### src/rtl/seq_booth_divider_if.sv
// rtl/seq_booth_divider_if.sv - start/done handshake and result bundle for seq_booth_divider
interface seq_booth_divider_if #(
    parameter int WIDTH = 8
);
    logic             start;
    logic [WIDTH-1:0] dividend;
    logic [WIDTH-1:0] divisor;
    logic             busy;
    logic             done;
    logic [WIDTH-1:0] quotient;
    logic [WIDTH-1:0] remainder;
    logic             div_by_zero;
    logic             overflow;

    modport master (
        output start, dividend, divisor,
        input  busy, done, quotient, remainder, div_by_zero, overflow
    );

    modport slave (
        input  start, dividend, divisor,
        output busy, done, quotient, remainder, div_by_zero, overflow
    );
endinterface

### src/rtl/seq_booth_divider.sv
// rtl/seq_booth_divider.sv - sequential signed restoring divider, optional DIV_FAST_PATH_EN
module seq_booth_divider #(
    parameter int WIDTH = 8
) (
    input  logic                clk,
    input  logic                rst,
    seq_booth_divider_if.slave  bus
);
    typedef enum logic [1:0] {IDLE, CALC, FIX} state_t;

    localparam int CW = $clog2(WIDTH + 1);
    localparam logic [WIDTH-1:0] MOST_NEG = {1'b1, {(WIDTH-1){1'b0}}};

    state_t           state;
    logic [CW-1:0]    count;
    logic [WIDTH:0]   p;
    logic [WIDTH-1:0] q;
    logic [WIDTH-1:0] dvs;
    logic [WIDTH-1:0] dvd_orig;
    logic             sign_q;
    logic             sign_r;
    logic             zero_l;
    logic             ovf_l;

    logic [WIDTH-1:0] abs_a;
    logic [WIDTH-1:0] abs_b;
    logic [WIDTH:0]   p_sh;
    logic [WIDTH+1:0] t;
    logic             in_zero;
    logic             in_ovf;
    logic             fast;

    // Operand magnitudes, trial subtraction and special-case detection
    always_comb begin
        abs_a   = bus.dividend[WIDTH-1] ? -bus.dividend : bus.dividend;
        abs_b   = bus.divisor[WIDTH-1]  ? -bus.divisor  : bus.divisor;
        p_sh    = {p[WIDTH-1:0], q[WIDTH-1]};
        t       = {1'b0, p_sh} - {2'b00, dvs};
        in_zero = (bus.divisor == '0);
        in_ovf  = (bus.dividend == MOST_NEG) && (bus.divisor == '1);
`ifdef DIV_FAST_PATH_EN
        // Q holds |dividend| and P is zero, so FIX's sign fix-up yields the
        // right answer for dividend 0 and divisor +/-1 without iterating.
        fast    = in_zero || (bus.dividend == '0) ||
                  (bus.divisor == WIDTH'(1)) || (bus.divisor == '1);
`else
        fast    = 1'b0;
`endif
    end

    // Control FSM, iteration datapath and registered results
    always_ff @(posedge clk or posedge rst) begin
        if (rst) begin
            state           <= IDLE;
            count           <= '0;
            p               <= '0;
            q               <= '0;
            dvs             <= '0;
            dvd_orig        <= '0;
            sign_q          <= 1'b0;
            sign_r          <= 1'b0;
            zero_l          <= 1'b0;
            ovf_l           <= 1'b0;
            bus.busy        <= 1'b0;
            bus.done        <= 1'b0;
            bus.quotient    <= '0;
            bus.remainder   <= '0;
            bus.div_by_zero <= 1'b0;
            bus.overflow    <= 1'b0;
        end else begin
            bus.done <= 1'b0;
            case (state)
                IDLE: begin
                    if (bus.start) begin
                        q        <= abs_a;
                        dvs      <= abs_b;
                        dvd_orig <= bus.dividend;
                        sign_q   <= bus.dividend[WIDTH-1] ^ bus.divisor[WIDTH-1];
                        sign_r   <= bus.dividend[WIDTH-1];
                        zero_l   <= in_zero;
                        ovf_l    <= in_ovf;
                        p        <= '0;
                        bus.busy <= 1'b1;
                        if (fast) begin
                            count <= '0;
                            state <= FIX;
                        end else begin
                            count <= CW'(WIDTH);
                            state <= CALC;
                        end
                    end
                end
                CALC: begin
                    if (!t[WIDTH+1]) begin
                        p <= t[WIDTH:0];
                        q <= {q[WIDTH-2:0], 1'b1};
                    end else begin
                        p <= p_sh;
                        q <= {q[WIDTH-2:0], 1'b0};
                    end
                    count <= count - 1'b1;
                    if (count == CW'(1))
                        state <= FIX;
                end
                FIX: begin
                    if (zero_l) begin
                        bus.quotient    <= '1;
                        bus.remainder   <= dvd_orig;
                        bus.div_by_zero <= 1'b1;
                        bus.overflow    <= 1'b0;
                    end else if (ovf_l) begin
                        bus.quotient    <= MOST_NEG;
                        bus.remainder   <= '0;
                        bus.div_by_zero <= 1'b0;
                        bus.overflow    <= 1'b1;
                    end else begin
                        bus.quotient    <= sign_q ? -q : q;
                        bus.remainder   <= sign_r ? -p[WIDTH-1:0] : p[WIDTH-1:0];
                        bus.div_by_zero <= 1'b0;
                        bus.overflow    <= 1'b0;
                    end
                    bus.done <= 1'b1;
                    bus.busy <= 1'b0;
                    state    <= IDLE;
                end
                default: state <= IDLE;
            endcase
        end
    end
endmodule

### src/flat_wrapper.sv
// flat-port wrapper written by rule: the top's interface ports become plain ports
module seq_booth_divider_flat 
#(
    parameter int WIDTH = 8
)
  (clk, rst, bus_start, bus_dividend, bus_divisor, bus_busy, bus_done, bus_quotient, bus_remainder, bus_div_by_zero, bus_overflow);
  seq_booth_divider_if #(.WIDTH(WIDTH)) bus_i ();
  input  logic clk;
  input  logic rst;
  input wire logic [$bits(bus_i.start)-1:0] bus_start;
  input wire logic [$bits(bus_i.dividend)-1:0] bus_dividend;
  input wire logic [$bits(bus_i.divisor)-1:0] bus_divisor;
  output wire logic [$bits(bus_i.busy)-1:0] bus_busy;
  output wire logic [$bits(bus_i.done)-1:0] bus_done;
  output wire logic [$bits(bus_i.quotient)-1:0] bus_quotient;
  output wire logic [$bits(bus_i.remainder)-1:0] bus_remainder;
  output wire logic [$bits(bus_i.div_by_zero)-1:0] bus_div_by_zero;
  output wire logic [$bits(bus_i.overflow)-1:0] bus_overflow;
  assign bus_i.start = bus_start;
  assign bus_i.dividend = bus_dividend;
  assign bus_i.divisor = bus_divisor;
  assign bus_busy = bus_i.busy;
  assign bus_done = bus_i.done;
  assign bus_quotient = bus_i.quotient;
  assign bus_remainder = bus_i.remainder;
  assign bus_div_by_zero = bus_i.div_by_zero;
  assign bus_overflow = bus_i.overflow;
  seq_booth_divider #(.WIDTH(WIDTH)) u_core (.clk(clk), .rst(rst), .bus(bus_i));
endmodule
### config.mk
export PLATFORM = asap7
export DESIGN_NAME = seq_booth_divider_flat
export DESIGN_NICKNAME = d
export VERILOG_FILES = /design/src/rtl/seq_booth_divider_if.sv /design/src/rtl/seq_booth_divider.sv /design/src/flat_wrapper.sv
export SDC_FILE = /design/constraint.sdc
export NUM_CORES = 1
export LEC_CHECK = 0
export ABC_AREA = 1
export BUFFER_PORTS_ARGS = -buffer_cell BUFx4_ASAP7_75t_R
export CORE_MARGIN = 1
export CORE_UTILIZATION = 35
export CORNER = BC
export DETAILED_ROUTE_END_ITERATION = 10
export GPL_TIMING_DRIVEN = 0
export PLACE_DENSITY = 0.64
export SYNTH_ARGS = -nofsm -noshare
export SYNTH_HDL_FRONTEND = slang
export SYNTH_SLANG_ARGS = --single-unit
export TNS_END_PERCENT = 50
### constraint.sdc
# times in ps, capacitances in fF
create_clock -name clk -period 230 [get_ports clk]
set_clock_uncertainty 15 [all_clocks]
set_input_delay 11.5 -clock clk [delete_from_list [all_inputs] [get_ports clk]]
set_output_delay 11.5 -clock clk [all_outputs]
set_load 2 [all_outputs]
==> results of run 1 <==
## power by group through the flow
stage / Combinational, mW / Clock [mW] / Sequential, mW
5_1_grt: 2.08 / 0.441 / 0.822
2_1_floorplan: 1.64 / 0 / 0.806
6_report: 1.98 / 0.422 / 0.809
4_1_cts: 1.94 / 0.427 / 0.821
3_5_place_dp: 1.87 / 0 / 0.830
3_3_place_gp: 1.86 / 0 / 0.830
## flip-flops by register name, indices dropped and copies added, names as in the netlist, 2 cells and up
register and cells:
u_core.state 2, u_core.dvs 8, u_core.bus.remainder 8, u_core.bus.quotient 8
u_core.count 4, u_core.dvd_orig 7, u_core.q 8, u_core.p 8
## stage by stage
stage / setup slack, ps / total power, mW / util / instances / cell area, µm²
detailed placement: 6.71 / 2.70 / 0.410 / 646 / 69.1
floorplan: 16.1 / 2.45 / - / 512 / 62.2
finish: 9.91 / 3.22 / 0.452 / 725 / 76.3
global route: 0.988 / 3.34 / 0.452 / 725 / 76.3
global placement: 6.08 / 2.69 / 0.408 / 645 / 68.8
CTS: 2.67 / 3.18 / 0.448 / 718 / 75.6
## worst reg2reg max path: cells and delay by family (launching register included)
family	cells	stage delay [ps]
DFF	1	55
and+or+nand+nor	3	42
adders and majority gates	1	30
AOI/OAI and AO/OA	2	23
xor gates and xnor gates	1	23
buffers and inverters	1	19
## layer usage
metal | global-route usage | wire length, µm | up-vias
M7 | 0 | 0 | -
M6 | 0 | 0 | 0
M5 | 0.0230 | 32 | 0
M4 | 0.0139 | 89 | 31
M3 | 0.135 | 594 | 202
M2 | 0.163 | 497 | 2375
M1 | - | - | 1727
## worst max-delay path by stage
stage / from / end / slack (ps) / cells after the start
after floorplan: u_core.dvs[0]$_DFFE_PP0P_ / u_core.p[6]$_DFFE_PP0P_ / 16 / 8
after global placement: u_core.dvs[0]$_DFFE_PP0P_ / u_core.p[6]$_DFFE_PP0P_ / 6 / 8
after detailed placement: u_core.dvs[0]$_DFFE_PP0P_ / u_core.p[6]$_DFFE_PP0P_ / 7 / 8
after CTS: u_core.dvs[0]$_DFFE_PP0P_ / u_core.p[6]$_DFFE_PP0P_ / 3 / 8
after global routing: u_core.p[1]$_DFFE_PP0P_ / u_core.p[7]$_DFFE_PP0P_ / 1 / 9
final: u_core.dvs[0]$_DFFE_PP0P_ / u_core.p[6]$_DFFE_PP0P_ / 10 / 8
## timing repair
| action | CTS | global route |
|---|---|---|
| endpoints found under the hold margin | 47 | 0 |
| endpoints found under the setup margin | 0 | 5 |
| hold buffers | 56 | 0 |
| setup buffers | 0 | 7 |
## cell type report
type                    count  share of cell area
flip-flops and latches     61               0.303
inverters                  82              0.0491
plain buffers              19              0.0222
repair buffers            101               0.116
clock buffers              16              0.0314
multi-input cells         289               0.406
well taps                  96              0.0367
tie cells                  61              0.0350
## cell usage in the layout (no fill, tap or decap), types with 2 or more instances in the layout
cell         instances
BUFx12               6
NOR3x1               2
BUFx6f               4
OA21x2              14
AND4x1               3
XOR2x2              16
TIEHIx1             61
INVx1               74
NAND2x1             42
NOR2x2               6
OAI21x1             35
OR4x1                2
NAND2x2              4
BUFx3                9
XNOR2x1              2
AO32x1               5
AO21x2               3
AOI22x1              4
BUFx4               46
OAI22x1              3
OR2x2                3
AO221x1              9
NOR2x1              50
AOI21x1             13
AO21x1              39
AND3x1               9
BUFx2               69
XNOR2x2              8
INVx2                7
DFFASRHQNx1         61
AND2x2              11
## cell families after synthesis
| group | Yosys count | share of synthesized area |
|---|---|---|
| simple gates | 135 | 0.213 |
| buf+inv | 101 | 0.0910 |
| other cells | 1 | 0.000734 |
| flops | 61 | 0.388 |
| compound gates | 127 | 0.234 |
| xor+xnor | 26 | 0.0705 |
| fa+ha+maj | 1 | 0.00343 |
==> metrics.yaml, run 1 <==
timing:
  hold_viol: 0
  fin_crit_ps: 220
  setup_tns_ps: 0
  timing.fmax_mhz: 4540
  setup_violations: 0
  fin_hold_ws_ps: 2.84
  rsz0062_at_grt: "no"
  worst_pin_slew_ps: 61.6
  period_share: 0.957
  drv_slew: 0
  slew-limit-headroom: 0.807
power:
  p_switching_mw: 1.35
  combPwrFrac: 0.617
  clkPwrFrac: 0.131
  p_per_area_nw_per_um2: 42200
  switching_share: 0.419
  vdd_drop_max_mv: 8.24
  p_leak_nw: 39.4
  pwr-share-seq: 0.252
  power.internal_mw: 1.87
floorplanning:
  io_pins: 39
  rows: 48
  die_area_um2: 226
  die_w_um: 15.0
  core_area_um2: 169
  die_h_um: 15.0
  initial_core_util: 0.353
layout:
  nets: 644
  drive_above_1_share: 0.335
  seq_area_um2: 23.1
  multiInputGateArea_um2: 31.0
  area_delta_synth_final_pct: 28.0
  fillCellCount: 864
  num_antenna_cells: 0
critical_path:
  r2r_cells: 8
  r2r_slack_ps: 10
  crit_path_end_kind: "register"
  path_cells: "INVx1, NAND2x2, FAx1, NOR3x1, OAI21x1, XNOR2x2, NOR2x1, OAI21x1"
  path_class: "register to register"
  r2r_end: "u_core.p[6]$_DFFE_PP0P_"
  path_buf_inv: 1
  cp.arrival_ps: 238
  critical_path.max_fanout: 4
  crit_top_cell: "OAI21x1"
  cp_slowest_cell: "DFFASRHQNx1"
  cpPeakStageDelay_ps: 55
  critical-path-top-delay-family: "flip-flops"
  crit_required_ps: 248
  reg2reg_from: "u_core.dvs[0]$_DFFE_PP0P_"
  start_kind: "register"
yosys:
  yosysSeqAreaShare: 0.388
  synthCells: 452
  synth_top_area_frac: 0.388
  synthDistinctLibCells: 37
  synth_area_leader_cell: "DFFASRHQNx1"
  yosys_warnings: 1
  syn_area_um2: 59.6
  syn_area_per_cell_um2: 0.132
  synthTopCellsByArea: "DFFASRHQNx1 39%, NOR2x1 7.3%, OAI21x1 6.9%"
  yosysMostFrequentCell: "INVx1"
  synth-async-reset-ratio: 1.00
  synth-seq-cells: 61
  synth_common_cells: "75 x INVx1, 61 x DFFASRHQNx1, 50 x NOR2x1"
  synth_ff_type: "DFFASRHQNx1"
flow_run:
  cap_violations: 0
routing:
  dr.pass1.iters: 3
  finalWirelength_um: 1210
  vias_per_cell: 5.98
  wl_per_cell_um: 1.67
  initialDrtViolationCount: 75
  dr_total_vias: 4335
  ant_nets: 0
  drc: 0
hold_path:
  hold_start: "bus_dividend[4]"
  hold_end: "u_core.q[7]$_DFFE_PP0P_"
  hold_class: "primary input to register"
  hold_depth: 5
cts:
  clock_tree.root_cell: "BUFx4"
  cts_inserted_buffers: 9
  cts_tree: "done"
  clock_latency_ps: 46
  htreeDepth: 3
  path_clk_slew_ps: 15
  cts_sinks: 61
  clk_path_buf_depth: 2
  post_cts_resized: 0
placement:
  routabilityCongestion: 0.556
  io_buffers: 37
  dp.final_hpwl_um: 919
global_routing:
  grt_pass1_wl_um: 1980
  grt_max_degree: 43
  gr-usage-all-layers: 0.0685
  grt_overflow: 0
  grt_pass1_vias: 4087
run_status:
  status: "finished clean"
Note: power is estimated with default switching activity, not from simulation.
==> run 2: changes to the inputs <==
Settings changed: ABC_AREA 1 to unset.
==> run 2 against run 1 <==
  * Register-to-register slack lost 28 ps
  * Synthesized area up 0.78%
  * Cell count is 1.5% lower
  * Highest routed layer unchanged
  * Synthesized cell count shrank 4.6%
  * The run now ends with negative setup slack unresolved
  * Combinational power barely moved
  * Clock-buffer cell count fell by 2
  * Utilization increased by 0.66 points
  * First-iteration DRC count up 71%
  * Routed wire length rose by 9.8%
==> metrics.yaml, run 2 <==
critical_path:
  critical-path-top-delay-family: "compound AO/OA/AOI/OAI gates"
  path_cells: "XNOR2x2, AND2x4, AND3x1, OA211x2, OR4x1, OA211x2, AO221x2"
  path_class: "register to register"
  crit_path_end_kind: "register"
  r2r_cells: 7  # -1
  cpPeakStageDelay_ps: 52  # -3 ps
  crit_required_ps: 257  # +10 ps
  start_kind: "register"
  cp_slowest_cell: "DFFASRHQNx1"
  cp.depth: 7  # -1
  crit_top_cell: "OA211x2"
  r2r_slack_ps: -18  # -28 ps
  path_buf_inv: 0  # -1
  critical_path.max_fanout: 7  # +3
  cp.arrival_ps: 275  # +38 ps
floorplanning:
  rows: 48  # unchanged
  die_h_um: 15.1  # +0.34%
  die_area_um2: 228  # +0.68%
  die_w_um: 15.1  # +0.34%
  initial_core_util: 0.355  # +0.00130
  core_area_um2: 169  # +0.42%
  io_pins: 39  # unchanged
run_status:
  violations: "negative setup slack"
  status: "finished, violations left"
yosys:
  syn_area_per_cell_um2: 0.139  # +5.7%
  yosysSeqAreaShare: 0.385  # -0.00301
  synth_ff_type: "DFFASRHQNx1"
  synthCells: 431  # -4.6%
  synth_top_area_frac: 0.385  # -0.00301
  synth-async-reset-ratio: 1.00  # unchanged
  yosys_warnings: 1  # unchanged
  synth_common_cells: "61 x DFFASRHQNx1, 47 x INVx1, 34 x OA21x2"
  synth-seq-cells: 61  # unchanged
  synthTopCellsByArea: "DFFASRHQNx1 39%, XNOR2x2 6.7%, OA21x2 5.8%"
  yosysMostFrequentCell: "DFFASRHQNx1"
  synth_area_leader_cell: "DFFASRHQNx1"
  synthDistinctLibCells: 40  # +8.1%
  syn_area_um2: 60.1  # +0.78%
power:
  switching_share: 0.379  # -0.0406
  power.internal_mw: 1.94  # +4.1%
  p_leak_nw: 45.4  # +15%
  combPwrFrac: 0.637  # +0.020
  vdd_drop_max_mv: 6.68  # -19%
  clkPwrFrac: 0.108  # -0.023
  p_per_area_nw_per_um2: 40300  # -4.5%
  pwr-share-seq: 0.255  # +0.003
  fin_total_pwr_mw: 3.13  # -2.7%
  p_switching_mw: 1.19  # -12%
flow_run:
  cap_violations: 0  # unchanged
global_routing:
  grt_overflow: 0  # unchanged
  grt_pass1_wl_um: 2140  # +8.0%
  grt_use_m4: 0.0173  # +0.00340
  m3_usage: 0.147  # +0.0125
  m2_usage: 0.170  # +0.00706
  grt_max_degree: 44  # +2.3%
  grt.busiest_layer: "M2"
  gr-usage-all-layers: 0.0737  # +0.00513
  grt_pass1_vias: 4351  # +6.5%
layout:
  design_area_um2: 77.7  # +1.9%
  area_delta_synth_final_pct: 29.4
  final_cells: 714  # -1.5%
  num_antenna_cells: 0  # unchanged
  fillCellCount: 862  # -0.23%
  layout_common_cells: "76 x BUFx2, 61 x DFFASRHQNx1, 61 x TIEHIx1"
  nets: 633  # -1.7%
  drive_above_1_share: 0.448  # +0.113
  layout_commonest_cell: "BUFx2"
cts:
  cts_tree: "done"
  clock_tree.root_cell: "BUFx4"
  path_clk_slew_ps: 16  # about the same
  htreeDepth: 3  # unchanged
  clk_path_buf_depth: 2  # unchanged
  clock_latency_ps: 46  # about the same
  cts_sinks: 61  # unchanged
  cts_inserted_buffers: 9  # unchanged
timing:
  rsz0062_at_grt: "yes"
  period_share: 1.08  # +0.121
  worst_pin_slew_ps: 57.3  # -4.33 ps
  hold_viol: 0  # unchanged
  setup_tns_ps: -94.3  # -94.3 ps
  timing.fmax_mhz: 4030  # -11%
  layout_setup_ws_ps: -17.9  # -27.8 ps
  drv_slew: 0  # unchanged
  fin_crit_ps: 248  # +27.8 ps
  slew-limit-headroom: 0.821  # +0.0135
  setup_violations: 7  # +7
routing:
  wl_per_cell_um: 1.87  # +11%
  ant_nets: 0  # unchanged
  dr_total_vias: 4768  # +10%
  initialDrtViolationCount: 128  # +71%
  finalWirelength_um: 1330  # +9.8%
  drc: 0  # unchanged
  vias_per_cell: 6.68  # +12%
  dr.pass1.iters: 3  # unchanged
placement:
  routabilityCongestion: 0.585  # +5.3%
  postPlaceCellArea_um2: 69.7  # +0.89%
  io_buffers: 37  # unchanged
  dp.cells: 625  # -3.3%
  dp.final_hpwl_um: 1010  # +9.8%
hold_path:
  hold_class: "primary input to register"
  hold_depth: 5  # unchanged
run 2: layer usage:
metal  wire length [µm]  part of all wire  vias to the layer above
M7                    0                 0                        -
M6                    0                 0                        0
M5                   34             0.026                        0
M4                  131             0.098                       26
M3                  658              0.49                      283
M2                  509              0.38                     2641
M1                    -                 -                     1818
run 2: final cells by class:
cell class / count / area (µm²) / area share
flip-flops and latches: 61 / 23.1 / 0.298
tie cells: 61 / 2.67 / 0.0343
well taps: 96 / 2.80 / 0.0360
repair buffers: 111 / 9.75 / 0.126
inverters: 48 / 2.25 / 0.0289
plain buffers: 26 / 2.19 / 0.0281
clock inverters: 2 / 0.160 / 0.00206
clock buffers: 14 / 1.71 / 0.0220
multi-input cells: 295 / 33.1 / 0.425
run 2: kinds of logic after synthesis:
group / synth area share
AND/OR/NAND/NOR: 0.181
AO/OA/AOI/OAI: 0.275
flip-flops: 0.385
adder cells (fa/ha/maj): 0.00995
other: 0.000728
buffers and inverters: 0.0699
XOR/XNOR: 0.0777
run 2: through the flow:
| stage | worst slack, ps | utilization | hold WS [ps] |
|---|---|---|---|
| after floorplan | -13.5 | - | -0.581 |
| after global placement | -23.3 | 0.410 | 20.6 |
| after detailed placement | -25.4 | 0.412 | 16.2 |
| after CTS | -18.6 | 0.453 | 0.489 |
| after global routing | -22.7 | 0.459 | 0.665 |
| final | -17.9 | 0.459 | 2.78 |
run 2: worst paths after layout:
kind                                                    start                                  end
setup reg to reg                    u_core.dvs[6]$_DFFE_PP0P_              u_core.p[1]$_DFFE_PP0P_
hold reg to reg            u_core.bus.quotient[7]$_DFFE_PP0P_   u_core.bus.quotient[7]$_DFFE_PP0P_
min in group asynchronous                                 rst       u_core.dvd_orig[6]$_DFFE_PP0P_
setup / recovery                    u_core.dvs[6]$_DFFE_PP0P_              u_core.p[1]$_DFFE_PP0P_
max in group asynchronous                                 rst  u_core.bus.remainder[7]$_DFFE_PP0P_
hold / removal                                      bus_start              u_core.q[7]$_DFFE_PP0P_
run 2: power by group through the flow:
stage                     sequential (mW)  combinational (mW)  clock (mW)
after detailed placement            0.819                1.79           0
after floorplan                     0.793                1.56           0
after CTS                           0.798                1.93       0.341
final                               0.799                1.99       0.337
after global placement              0.818                1.77           0
after global routing                0.811                2.07       0.354
run 2: what timing repair did:
action,4_1_cts,5_1_grt
setup endpoints to repair,9,12
hold buffers,54,0
setup buffers,13,6
hold endpoints to repair,46,0
gates resized for setup,5,7
pin swaps,15,11
run 2: worst min-delay path: cells and delay by family:
kind / cells / cell delay (ps)
compound gates: 2 / 28
buf+inv: 3 / 36
==> run 3: changes to the inputs <==
Settings changed: CORE_UTILIZATION 35 to 50, PLACE_DENSITY 0.64 to 0.8.
==> run 3 against run 2 <==
  * The flow finishes with violations (negative hold slack, negative setup slack)
  * Via count shrank 2.3%
  * Critical endpoint unchanged
  * Largest cell class unchanged
  * Cell area shrank 2.2%
  * Hold slack lost 3.6 ps
  * Fmax is essentially flat
  * Die area shrank 26%
==> metrics.yaml, run 3 (synthesized netlist as in run 2, its figures left out) <==
floorplanning:
  initial_core_util: 0.510  # +0.155
  core_area_um2: 118  # -30%
  io_pins: 39  # unchanged
  rows: 40  # -17%
  die_w_um: 13.0  # -14%
  die_h_um: 13.0  # -14%
  die_area_um2: 168  # -26%
critical_path:
  reg2reg_from: "u_core.p[5]$_DFFE_PP0P_"
  crit_required_ps: 257  # about the same
  r2r_slack_ps: -18  # about the same
  r2r_end: "u_core.p[1]$_DFFE_PP0P_"
  path_class: "register to register"
  crit_path_end_kind: "register"
  cp.arrival_ps: 275  # about the same
  startpoint: "u_core.p[5]$_DFFE_PP0P_"
  start_kind: "register"
  r2r_cells: 7  # unchanged
  critical_path.max_fanout: 7  # unchanged
placement:
  io_buffers: 37  # unchanged
  place_ws_ps: -28.1  # -2.73 ps
  dp.cells: 609  # -2.6%
  dp.final_hpwl_um: 941  # -6.8%
  postPlaceCellArea_um2: 69.3  # -0.67%
  routabilityCongestion: 0.569  # -2.8%
cts:
  cts_inserted_buffers: 9  # unchanged
  htreeDepth: 3  # unchanged
  cts_tree: "done"
  clock_latency_ps: 46  # about the same
  clock_tree.root_cell: "BUFx4"
  clk_path_buf_depth: 2  # unchanged
  cts_sinks: 61  # unchanged
  path_clk_slew_ps: 17  # about the same
power:
  fin_total_pwr_mw: 3.07  # -1.8%
  combPwrFrac: 0.630  # -0.007
  p_per_area_nw_per_um2: 40400  # +0.40%
  clkPwrFrac: 0.110  # +0.002
  p_switching_mw: 1.16  # -1.9%
  vdd_drop_max_mv: 15.0  # +130%
  switching_share: 0.378  # -0.000701
  p_leak_nw: 44.5  # -2.1%
  pwr-share-seq: 0.260  # +0.005
  power.internal_mw: 1.91  # -1.7%
global_routing:
  m3_usage: 0.206  # +0.0593
  m2_usage: 0.202  # +0.0319
  grt_pass1_vias: 4365  # +0.32%
  grt_pass1_wl_um: 2030  # -5.0%
  grt.busiest_layer: "M3"
  grt_max_degree: 32  # -27%
  grt_use_m4: 0.0220  # +0.00469
  grt_overflow: 0  # unchanged
  gr-usage-all-layers: 0.0932  # +0.0195
run_status:
  status: "finished, violations left"
  violations: "negative hold slack, negative setup slack"
layout:
  multiInputGateArea_um2: 33.0  # about the same
  nets: 618  # -2.4%
  finish.utilization: 0.645  # +0.187
  layout_common_cells: "66 x BUFx2, 61 x DFFASRHQNx1, 61 x TIEHIx1"
  area_delta_synth_final_pct: 26.6
  fillCellCount: 585  # -32%
  drive_above_1_share: 0.433  # -0.0154
  num_antenna_cells: 0  # unchanged
  design_area_um2: 76.0  # -2.2%
  seq_area_um2: 23.1  # unchanged
  layout_commonest_cell: "BUFx2"
  final_cells: 683  # -4.3%
routing:
  initialDrtViolationCount: 100  # -22%
  vias_per_cell: 6.82  # +2.2%
  finalWirelength_um: 1230  # -7.6%
  dr_total_vias: 4660  # -2.3%
  dr.pass1.iters: 4  # +1
  ant_nets: 0  # unchanged
  wl_per_cell_um: 1.80  # -3.4%
  drc: 0  # unchanged
timing:
  fin_crit_ps: 248  # +0.0679 ps
  layout_setup_ws_ps: -18.0  # -0.0679 ps
  setup_tns_ps: -105  # -10.8 ps
  period_share: 1.08  # about the same
  timing.fmax_mhz: 4030  # about the same
  drv_slew: 0  # unchanged
  hold_viol: 4  # +4
  rsz0062_at_grt: "yes"
  fin_hold_ws_ps: -0.782  # -3.56 ps
  slew-limit-headroom: 0.685  # -0.136
  setup_violations: 8  # +1
  worst_pin_slew_ps: 101  # +43.5 ps
flow_run:
  cap_violations: 0  # unchanged
hold_path:
  hold_class: "primary input to async pin"
==> run 3: cell count changes in the layout (fill, tap and decap cells not counted) <==
cell	before	now
BUFx3	20	15
BUFx2	76	66
BUFx8	1	3
AND3x1	23	24
BUFx6f	4	3
AND3x2	1	0
BUFx12	2	1
==> run 3: power by group through the flow <==
stage          Sequential, mW  Clock (mW)  Combinational [mW]
5_1_grt                 0.809       0.353                2.01
2_1_floorplan           0.793           0                1.56
4_1_cts                 0.798       0.340                1.90
6_report                0.799       0.339                1.94
3_5_place_dp            0.819           0                1.77
3_3_place_gp            0.816           0                1.75
==> run 3: critical path, cell delays in order, from the launching register on <==
cell and delay [ps]:
DFFASRHQNx1 53, XNOR2x2 30, AND2x4 15, AND3x1 11
OA211x2 26, OR4x1 37, OA211x2 32, AO221x2 25
==> run 3: worst max path at each step <==
stage,end,depth (start not counted)
2_1_floorplan,u_core.p[1]$_DFFE_PP0P_,7
3_3_place_gp,u_core.p[1]$_DFFE_PP0P_,7
3_5_place_dp,u_core.p[1]$_DFFE_PP0P_,7
4_1_cts,u_core.p[1]$_DFFE_PP0P_,7
5_1_grt,u_core.p[1]$_DFFE_PP0P_,7
6_report,u_core.p[1]$_DFFE_PP0P_,7
==> run 3: area by class of cell <==
class                      instances  area share
clock buffer                      14      0.0230
buffer                            26      0.0288
sequential                        61       0.304
timing repair buffer              96       0.112
inverter                          48      0.0295
clock inverter                     2     0.00211
tap                               80      0.0307
multi-input combinational        295       0.435
tie                               61      0.0351
==> run 3: repair_timing <==
action | CTS | global route
pin swaps | 12 | 8
hold endpoints to repair | 58 | 0
gates resized for setup | 4 | 6
endpoints found under the setup margin | 9 | 14
setup buffers | 11 | 2
hold buffers | 45 | 0
==> run 3: routing by layer <==
metal | share of wire | wire length, µm
M2 | 0.33 | 401
M6 | 0 | 0
M7 | 0 | 0
M4 | 0.12 | 152
M3 | 0.53 | 652
M5 | 0.020 | 25
